==> src/rtl/alarm_unit_if.sv <==
// Signal bundle between the clock counters / key debouncers and the alarm stage,
// plus the alarm outputs toward the display mux and buzzer pin.
interface alarm_unit_if;
  logic [4:0] hour;
  logic [5:0] minute;
  logic [5:0] second;
  logic       second_flag;
  logic       alarm_enable;
  logic       key_set;
  logic       key_add;
  logic       key_stop;
  logic [4:0] alarm_hour;
  logic [5:0] alarm_minute;
  logic [1:0] setting;
  logic       ringing;
  logic       snoozing;
  logic       buzzer;

  modport master (
    output hour, minute, second, second_flag, alarm_enable, key_set, key_add, key_stop,
    input  alarm_hour, alarm_minute, setting, ringing, snoozing, buzzer
  );

  modport slave (
    input  hour, minute, second, second_flag, alarm_enable, key_set, key_add, key_stop,
    output alarm_hour, alarm_minute, setting, ringing, snoozing, buzzer
  );
endinterface

==> src/rtl/alarm_unit.sv <==
// Daily alarm: stores a user-set alarm time, rings a gated square-wave buzzer on the
// rising edge of a time match, with snooze and auto-dismiss after a fixed ring time.
module alarm_unit #(
  parameter int unsigned HOUR_INIT      = 7,
  parameter int unsigned MINUTE_INIT    = 0,
  parameter int unsigned RING_SECONDS   = 60,
  parameter int unsigned SNOOZE_MINUTES = 5,
  parameter int unsigned TONE_DIV       = 16
) (
  input  logic         clock,
  input  logic         reset,
  alarm_unit_if.slave  bus
);

  typedef enum logic [2:0] {IDLE, SET_HOUR, SET_MINUTE, RINGING, SNOOZE} state_t;

  localparam int unsigned      TONE_W      = (TONE_DIV > 1) ? $clog2(TONE_DIV) : 1;
  localparam logic [TONE_W-1:0] TONE_LAST  = TONE_W'(TONE_DIV - 1);
  localparam logic [6:0]        RING_LAST  = 7'(RING_SECONDS - 1);
  localparam logic [9:0]        SNOOZE_LOAD = 10'(SNOOZE_MINUTES * 60);

  state_t            state;
  logic [4:0]        alarm_hour;
  logic [5:0]        alarm_minute;
  logic [6:0]        ring_cnt;
  logic [9:0]        snooze_cnt;
  logic [TONE_W-1:0] tone_cnt;
  logic              tone_bit;
  logic              match_d;
  logic              match;
  logic              match_pulse;

  // Only the rising edge of match fires, so leaving SET_* during a match stays silent.
  assign match       = (bus.hour == alarm_hour) && (bus.minute == alarm_minute) &&
                       (bus.second == 6'd0);
  assign match_pulse = match && !match_d;

  // NOTE: every state element sits in one clocked block with non-blocking assignments;
  // a later <= to the same register in this block overrides an earlier one.
  always_ff @(posedge clock or negedge reset) begin
    if (!reset) begin
      state        <= IDLE;
      alarm_hour   <= 5'(HOUR_INIT);
      alarm_minute <= 6'(MINUTE_INIT);
      ring_cnt     <= '0;
      snooze_cnt   <= '0;
      tone_cnt     <= '0;
      tone_bit     <= 1'b0;
      match_d      <= 1'b0;
    end else begin
      match_d <= match;
      case (state)
        IDLE: begin
          if (bus.key_set) begin
            state <= SET_HOUR;
          end else if (match_pulse && bus.alarm_enable) begin
            state    <= RINGING;
            ring_cnt <= '0;
            tone_cnt <= '0;
            tone_bit <= 1'b0;
          end
        end
        SET_HOUR: begin
          if (bus.key_set) begin
            state <= SET_MINUTE;
          end else if (bus.key_add) begin
            alarm_hour <= (alarm_hour == 5'd23) ? 5'd0 : alarm_hour + 5'd1;
          end
        end
        SET_MINUTE: begin
          if (bus.key_set) begin
            state <= IDLE;
          end else if (bus.key_add) begin
            alarm_minute <= (alarm_minute == 6'd59) ? 6'd0 : alarm_minute + 6'd1;
          end
        end
        RINGING: begin
          if (tone_cnt == TONE_LAST) begin
            tone_cnt <= '0;
            tone_bit <= ~tone_bit;
          end else begin
            tone_cnt <= tone_cnt + TONE_W'(1);
          end
          // Any exit parks the tone generator at zero so the next ring restarts in phase.
          if (!bus.alarm_enable || bus.key_set) begin
            state    <= IDLE;
            tone_cnt <= '0;
            tone_bit <= 1'b0;
          end else if (bus.key_stop) begin
            state      <= SNOOZE;
            snooze_cnt <= SNOOZE_LOAD;
            tone_cnt   <= '0;
            tone_bit   <= 1'b0;
          end else if (bus.second_flag) begin
            if (ring_cnt == RING_LAST) begin
              state    <= IDLE;
              tone_cnt <= '0;
              tone_bit <= 1'b0;
            end else begin
              ring_cnt <= ring_cnt + 7'd1;
            end
          end
        end
        SNOOZE: begin
          if (!bus.alarm_enable || bus.key_set) begin
            state <= IDLE;
          end else if (bus.second_flag) begin
            if (snooze_cnt == 10'd1) begin
              state    <= RINGING;
              ring_cnt <= '0;
            end else begin
              snooze_cnt <= snooze_cnt - 10'd1;
            end
          end
        end
        default: state <= IDLE;
      endcase
    end
  end

  assign bus.alarm_hour   = alarm_hour;
  assign bus.alarm_minute = alarm_minute;
  assign bus.setting      = (state == SET_HOUR)   ? 2'd1 :
                            (state == SET_MINUTE) ? 2'd2 : 2'd0;
  assign bus.ringing      = (state == RINGING);
  assign bus.snoozing     = (state == SNOOZE);
  // Odd ring seconds are silent, giving a 1 s beep / 1 s pause cadence.
  assign bus.buzzer       = (state == RINGING) && tone_bit && !ring_cnt[0];

endmodule

==> src/flat_wrapper.sv <==
// flat-port wrapper written by rule: the top's interface ports become plain ports
module alarm_unit_flat 
#(
  parameter int unsigned HOUR_INIT      = 7,
  parameter int unsigned MINUTE_INIT    = 0,
  parameter int unsigned RING_SECONDS   = 60,
  parameter int unsigned SNOOZE_MINUTES = 5,
  parameter int unsigned TONE_DIV       = 16
)
  (clock, reset, bus_hour, bus_minute, bus_second, bus_second_flag, bus_alarm_enable, bus_key_set, bus_key_add, bus_key_stop, bus_alarm_hour, bus_alarm_minute, bus_setting, bus_ringing, bus_snoozing, bus_buzzer);
  alarm_unit_if bus_i ();
  input  logic clock;
  input  logic reset;
  input wire logic [$bits(bus_i.hour)-1:0] bus_hour;
  input wire logic [$bits(bus_i.minute)-1:0] bus_minute;
  input wire logic [$bits(bus_i.second)-1:0] bus_second;
  input wire logic [$bits(bus_i.second_flag)-1:0] bus_second_flag;
  input wire logic [$bits(bus_i.alarm_enable)-1:0] bus_alarm_enable;
  input wire logic [$bits(bus_i.key_set)-1:0] bus_key_set;
  input wire logic [$bits(bus_i.key_add)-1:0] bus_key_add;
  input wire logic [$bits(bus_i.key_stop)-1:0] bus_key_stop;
  output wire logic [$bits(bus_i.alarm_hour)-1:0] bus_alarm_hour;
  output wire logic [$bits(bus_i.alarm_minute)-1:0] bus_alarm_minute;
  output wire logic [$bits(bus_i.setting)-1:0] bus_setting;
  output wire logic [$bits(bus_i.ringing)-1:0] bus_ringing;
  output wire logic [$bits(bus_i.snoozing)-1:0] bus_snoozing;
  output wire logic [$bits(bus_i.buzzer)-1:0] bus_buzzer;
  assign bus_i.hour = bus_hour;
  assign bus_i.minute = bus_minute;
  assign bus_i.second = bus_second;
  assign bus_i.second_flag = bus_second_flag;
  assign bus_i.alarm_enable = bus_alarm_enable;
  assign bus_i.key_set = bus_key_set;
  assign bus_i.key_add = bus_key_add;
  assign bus_i.key_stop = bus_key_stop;
  assign bus_alarm_hour = bus_i.alarm_hour;
  assign bus_alarm_minute = bus_i.alarm_minute;
  assign bus_setting = bus_i.setting;
  assign bus_ringing = bus_i.ringing;
  assign bus_snoozing = bus_i.snoozing;
  assign bus_buzzer = bus_i.buzzer;
  alarm_unit #(.HOUR_INIT(HOUR_INIT), .MINUTE_INIT(MINUTE_INIT), .RING_SECONDS(RING_SECONDS), .SNOOZE_MINUTES(SNOOZE_MINUTES), .TONE_DIV(TONE_DIV)) u_core (.clock(clock), .reset(reset), .bus(bus_i));
endmodule
==> config.mk <==
export PLATFORM = ihp-sg13g2
export DESIGN_NAME = alarm_unit_flat
export DESIGN_NICKNAME = d
export VERILOG_FILES = /design/src/rtl/alarm_unit_if.sv /design/src/rtl/alarm_unit.sv /design/src/flat_wrapper.sv
export SDC_FILE = /design/constraint.sdc
export NUM_CORES = 1
export LEC_CHECK = 0
export BUFFER_PORTS_ARGS = -buffer_cell sg13g2_buf_2
export CORE_MARGIN = 25
export CORE_UTILIZATION = 50
export CTS_CLUSTER_SIZE = 6
export DETAILED_ROUTE_END_ITERATION = 10
export GPL_TIMING_DRIVEN = 0
export PLACE_DENSITY_LB_ADDON = 0.12
export SETUP_SLACK_MARGIN = 0.4
export SYNTH_ARGS = -nofsm -noshare
export SYNTH_HDL_FRONTEND = slang
export SYNTH_SLANG_ARGS = --single-unit
==> constraint.sdc <==
create_clock -name clock -period 1.75 [get_ports clock]
set_clock_uncertainty 0.05 [all_clocks]
set_input_delay 0.175 -clock clock [delete_from_list [all_inputs] [get_ports clock]]
set_output_delay 0.175 -clock clock [all_outputs]
set_load 0.02 [all_outputs]
==> results.md, run 1 <==
* Core footprint at 7640 µm²
* Worst EP arrival at 1460 ps
* Die height at around 140 µm
* Drt total wl at 8540 µm
* Bufs on Longest Clock Path at 2
* Std cell rows at 23
* Clock latency on the worst-skew pair at 220 ps
* Post-layout util at 67.2%
* First-pass GRT wire length at 12300 µm
* RD Place Congestion at just under 0.6
* Port Buffer Count at 39
* # diodes at 0
* WL per Instance at 23.2 µm
* Sequential-to-total area share from yosys stat at 46.1%
* Slew HR at 89.5%
* Share of cells above drive strength 1 at 25.8%
* Slew @ Worst Pin at 263 ps
* Detail Route Antenna Nets at 0
* P&R area growth vs syn at 30.5%
* Post-synth top area share at 46.1%
* CP max FO at 8
* Final non-filler cell area at 5130 µm²
* Main synth FF type: dfrbpq_1
* Worst hold slack at 116 ps
* Antenna violations before repair at 0
* Syn nets at 282
* Critical path's top delay family: buffers and inverters
* CP required at 1800 ps
* Syn Area/Cell at ~15 µm²
* Final Non-Filler Cells at 368
* Critical Path Most Common Cell: o21ai_1
* Initial DRC Count at 185
* PwrDens at 603 nW/µm²
* Clock slew at reported path FFs at approximately 40 ps
* CP Launch Type: register
* Placed Cells at 307
* Synth top area cells: dfrbpq_1 46%, o21ai_1 7.1%, nand2_1 5.0%
* Worst path bufs/invs at 3
* Area of the multi-input gates at 2030 µm²
* Pre-CTS WS at 202 ps
* Mapped Area at between 3000 and 4000 µm²
* Hold Crit Class: in -> reg
* Post-place instance area at ~4400 µm²
* H-tree Lvls at 3
* Gr ovfl total at 0
* Status: complete, no violations
* Cell-by-cell trace of the critical path: buf_8, xnor2_1, nand2_1, nor4_2, buf_2, buf_1, a21oi_2, o21ai_1, o21ai_1
* Critical Path Sink Type: register
* Unrepaired setup endpoints after global routing: true
* Pre-antenna DRT Iters at 4
* Largest net degree at the start of global routing at 9
* Setup Crit Path Kind: reg -> reg
* Total number of vias at around 2200
* Via-to-Cell Ratio at 5.97
* Total Power at 3.10 mW
* Fin crit period at approximately 1400 ps
* Vias in the first global route at 2026
* Max-fanout violation count at 0
* Die W at 139 µm
* Final Max Slew Viols at 0
* Final setup fails at 0
* HPWL Detailed at ~6000 µm
* Fillers at 380
* Yosys top cell by area: dfrbpq_1
* Max cap viols at 0
* Fmax at 710 MHz
* # hold bufs at CTS at 0
* Synth cell types at 30
* Initial core utilization at approximately half
* Cells after synthesis at 258
* Peak VDD IR at 3.77 mV
* Worst Setup Slack, final at 342 ps
* Clock Root Buffer: buf_4
* Die Area at 19200 µm²
* CTS tree: built
* Sequential cell area at approximately 1800 µm²
* Global Route Usage Sum at 5.66%
* Period utilisation layout at 80.4%
* I/O Pins at 40
* Setup TNS at 0 ps
* Hold Vio Cnt, Final at 0
* Yosys warns at 1
* Leak at roughly 190 nW
* Crit-path slowest cell: dfrbpq_1
* Cts bufs inserted at 9
* Final net count at ~400
* Number of synthesized register bits at 37
* Clock Sink Count at 37
* Max stage delay on crit path at 200 ps
* DRC viols at 0
* Well Taps at 0
[cells in the final DEF (no fill, tap or decap), types with 5 or more instances in the layout]
master    synthesis  layout
a21oi_1          13       6
dfrbpq_2          0       9
nor3_1           11       9
nand2_2           1       5
nor2_1           23      21
nand2_1          27      23
buf_8             2       9
nand3_1          13      13
buf_4             1       9
xnor2_1          13      13
inv_1            19      21
dfrbpq_1         37      28
a21o_1           14      14
a21oi_2           0       7
xor2_1            5       5
buf_1             0      50
nand2b_1         12      11
o21ai_1          31      31
nand4_1           6       6
buf_2             2      43
[logic make-up (layout without fill, tap and decap cells)]
logic type,after synthesis,after routing,share of synthesized area [%]
xor+xnor,18,18,6.64
mux,1,1,0.461
simple gates,117,117,26.8
flops,37,37,46.1
compound gates,60,60,15.2
buf+inv,25,135,4.84
[report_power, final]
group	internal, mW	switching (mW)	total (mW)
logic	0.580	0.597	1.18
registers	1.42	0.120	1.54
clock network	0.193	0.192	0.386
total	2.19	0.910	3.10
[area by class of cell]
cell class                      instances  share of cell area [%]
Inverter                               20                    2.33
Timing Repair Buffer                   98                    18.0
Sequential cell                        37                    35.6
Buffer                                  5                    1.73
Clock buffer                            9                    2.54
Multi-Input combinational cell        196                    39.5
Clock inverter                          3                   0.318
[synth_stat cells (all sizes together) (5+ instances only)]
| cell | n |
|---|---|
| dfrbpq | 37 |
| o21ai | 31 |
| nand2 | 28 |
| nor2 | 23 |
| inv | 20 |
| a21o | 14 |
| a21oi | 13 |
| nand3 | 13 |
| xnor2 | 13 |
| nand2b | 12 |
| nor3 | 12 |
| nand4 | 6 |
| buf | 5 |
| nor2b | 5 |
| nor4 | 5 |
| xor2 | 5 |
[layer usage]
layer,GRT usage [%],vias up,routed length (µm)
Metal1,-,1139,-
Metal2,14.5,994,4550
Metal3,8.82,62,3620
Metal4,0,2,344
Metal5,0,-,24
[final timing paths]
check	start	end	slack, ps	cells past startpoint
max in group asynchronous	reset	u_core.snooze_cnt[1]$_DFFE_PN0P_	820	4
setup reg to reg	u_core.bus.alarm_minute[2]$_DFFE_PN0P_	u_core.tone_cnt[3]$_DFFE_PN0P_	340	9
hold reg to reg	u_core.bus.alarm_minute[0]$_DFFE_PN0P_	u_core.bus.alarm_minute[0]$_DFFE_PN0P_	260	1
min in group asynchronous	reset	u_core.bus.alarm_minute[0]$_DFFE_PN0P_	270	2
setup / recovery	u_core.bus.alarm_minute[2]$_DFFE_PN0P_	u_core.tone_cnt[3]$_DFFE_PN0P_	340	9
hold / removal	bus_second[4]	u_core.match_d$_DFF_PN0_	120	4
[worst min-delay path: cells and delay by family]
kind,cells,cell delay (ps)
buffers and inverters,1,50
AND/OR/NAND/NOR,3,130
[state kept, by name (all words and copies together), names as in the netlist]
register,count
u_core.snooze_cnt,10
u_core.bus.alarm_minute,6
u_core.tone_bit,1
u_core.tone_cnt,4
u_core.state,3
u_core.bus.alarm_hour,5
u_core.match_d,1
u_core.ring_cnt,7
[repair_timing]
| item | in CTS | in global routing |
|---|---|---|
| setup endpoints to repair | 32 | 31 |
| pin swaps | 8 | 30 |
| resized for setup | 22 | 27 |
| setup buffers | 17 | 32 |
No activity file was read; power rests on OpenSTA's default activity.
==> run 2: changes to the inputs <==
==> constraint.sdc (replaced) <==
create_clock -name clock -period 1.2 [get_ports clock]
set_clock_uncertainty 0.05 [all_clocks]
set_input_delay 0.12 -clock clock [delete_from_list [all_inputs] [get_ports clock]]
set_output_delay 0.12 -clock clock [all_outputs]
set_load 0.02 [all_outputs]
==> run 2 against run 1 <==
Net effect:
- the run now ends with negative setup slack unresolved
- cell count increased by 11%
- worst hold slack lost 84 ps
- combinational power increased by 110%
- critical path type unchanged
- critical endpoint is now u_core.match_d$_DFF_PN0_
==> results.md, run 2 (synthesis results as in run 1) <==
* Well Taps at 0 (unchanged)
* Post-layout util at 77.9% (+11 points)
* Largest net degree at the start of global routing at 9 (unchanged)
* CTS tree: built
* Failing checks: negative setup slack
* # diodes at 0 (unchanged)
* Cts bufs inserted at 9 (unchanged)
* Port Buffer Count at 39 (unchanged)
* Peak VDD IR at 6.50 mV (+72%)
* Pre-antenna DRT Iters at 4 (unchanged)
* Die Area at 19200 µm² (unchanged)
* HPWL Detailed at 5850 µm (-0.66%)
* Gr ovfl total at 0 (unchanged)
* Clock latency on the worst-skew pair at 230 ps (about the same)
* H-tree Lvls at 3 (unchanged)
* Final non-filler cell area at 5950 µm² (+16%)
* FF-to-FF path depth at 11 (+2)
* First-pass GRT wire length at 14500 µm (+18%)
* Std cell rows at 23 (unchanged)
* Slew @ Worst Pin at 247 ps (-15.8 ps)
* Post-place instance area at 4480 µm² (+2.7%)
* Initial DRC Count at 215 (+16%)
* DRC viols at 0 (unchanged)
* Max reg flops at 10 (unchanged)
* Global Route Usage Sum at 6.61% (+0.95 points)
* RD Place Congestion at 0.582 (+0.83%)
* Crit-path slowest cell: dfrbpq_2
* Clock Root Buffer: buf_4
* Slew HR at 90.1% (+0.63 points)
* Fillers at 313 (-18%)
* CP Launch Type: register
* Max cap viols at 0 (unchanged)
* Worst Setup Slack, final at -108 ps (-450 ps)
* Launch point of the worst reg-to-reg path: u_core.bus.alarm_hour[4]$_DFFE_PN0P_
* Fin crit period at 1310 ps (-99.6 ps)
* Most common cell after layout, fill and taps aside: buf_1
* CP required at 1240 ps (-560 ps)
* Reg2reg setup slack at -110 ps (-450 ps)
* Critical Path Most Common Cell: buf_1
* Worst EP arrival at 1350 ps (-110 ps)
* Worst Setup EP: u_core.match_d$_DFF_PN0_
* Antenna violations before repair at 0 (unchanged)
* Hold Vio Cnt, Final at 0 (unchanged)
* Crit. Startpoint: u_core.bus.alarm_hour[4]$_DFFE_PN0P_
* Period utilisation layout at 109% (+29 points)
* Metal4 routed WL at 396 µm (+15%)
* Max-fanout violation count at 0 (unchanged)
* Setup Crit Path Kind: reg -> reg
* Register bank with the most flops: u_core.snooze_cnt
* Cell-by-cell trace of the critical path: xnor2_1, buf_1, buf_1, buf_1, buf_1, buf_1, buf_1, buf_1, buf_2, nand3_1, nor4_2
* CP max FO at 2 (-6)
* Via-to-Cell Ratio at 5.83 (-2.4%)
* Final setup fails at 30 (+30)
* Clock slew at reported path FFs at 50 ps (about the same)
* Hold Crit Class: in -> async
* Core footprint at 7640 µm² (unchanged)
* Unrepaired setup endpoints after global routing: true
* Wl on Metal2 at 5710 µm (+25%)
* WL per Instance at 24.4 µm (+5.2%)
* Die height at 139 µm (unchanged)
* Max stage delay on crit path at 200 ps (about the same)
* # hold bufs at CTS at 0 (unchanged)
* Critical Path Sink Type: register
* Biggest regs: u_core.snooze_cnt: 10 flops, u_core.ring_cnt: 7 flops, u_core.bus.alarm_minute: 6 flops
* Final Max Slew Viols at 0 (unchanged)
* Worst hold slack at 32.2 ps (-84.3 ps)
* Clock Sink Count at 37 (unchanged)
* PwrDens at 897 nW/µm² (+49%)
* I/O Pins at 40 (unchanged)
* Vias in the first global route at 2223 (+9.7%)
* Total number of vias at 2372 (+8.0%)
* Bufs on Longest Clock Path at 2 (unchanged)
* Final net count at 426 (+9.0%)
* Fmax at 765 MHz (+7.6%)
* Status: finished with violations
* Reg-to-Reg End: u_core.match_d$_DFF_PN0_
* Share of cells above drive strength 1 at 33.4% (+7.6 points)
* P&R area growth vs syn at 51.2%
* Detail Route Antenna Nets at 0 (unchanged)
* Leak at 160 nW (-15%)
* Die W at 139 µm (unchanged)
* Initial core utilization at 51.5% (unchanged)
* Commonest non-fill, non-tap cells in the layout: 71 x buf_1, 36 x buf_2, 31 x o21ai_1, 25 x buf_8, 22 x dfrbpq_1
* Drt total wl at 9930 µm (+16%)
* Metal3 Wirelength at 3830 µm (+5.8%)
## run 2: through the flow
step | std cells | TNS, ps | setup WS (ps) | power (mW)
floorplan | 258 | -183 | -31.8 | 3.15
global placement | 297 | -2670 | -198 | 3.51
detailed placement | 307 | -6640 | -369 | 3.55
CTS | 394 | -1060 | -80.9 | 4.92
global route | 407 | -4460 | -189 | 5.60
finish | 407 | -2070 | -108 | 5.33
## run 2: timing repair
item / CTS / global route
pin swaps: 35 / 24
setup buffers: 71 / 13
resized for setup: 57 / 31
setup endpoints to repair: 43 / 52
## run 2: area by class of cell
cell class	count	area [µm²]	area share, %
inverter	20	122	2.04
multi-input combinational	196	2110	35.4
clock inverter	3	16.3	0.275
buffer	5	94.3	1.59
clock buffer	13	160	2.69
sequential	37	1840	30.9
timing repair buffer	133	1610	27.0
## run 2: worst min-delay path by stage
stage	start	end	slack (ps)	cells past startpoint
floorplan	reset	u_core.bus.alarm_hour[0]$_DFFE_PN1P_	170	0
global placement	u_core.tone_cnt[2]$_DFFE_PN0P_	u_core.tone_cnt[2]$_DFFE_PN0P_	250	2
detailed placement	u_core.bus.alarm_hour[3]$_DFFE_PN0P_	u_core.bus.alarm_hour[3]$_DFFE_PN0P_	250	1
CTS	reset	u_core.state[0]$_DFFE_PN0P_	20	1
global route	reset	u_core.state[0]$_DFFE_PN0P_	10	1
finish	reset	u_core.state[0]$_DFFE_PN0P_	30	1
## run 2: critical path: cells and delay by family (launching register included)
kind,cells,cell delay [ps]
xor+xnor,1,110
flops,1,200
buf+inv,8,540
simple gates,2,270
## run 2: power by group
part	switching, mW	internal [mW]
Sequential	0.173	2.07
Clock	0.323	0.320
Combinational	1.07	1.38
Total	1.56	3.77
## run 2: metal layers
layer   global-route usage [%]  up-vias  part of all wire [%]
Metal1                       -     1208                     -
Metal2                    18.3     1089                    57
Metal3                    9.20       75                    39
Metal4                       0        0                   4.0
Metal5                       0        -                     0
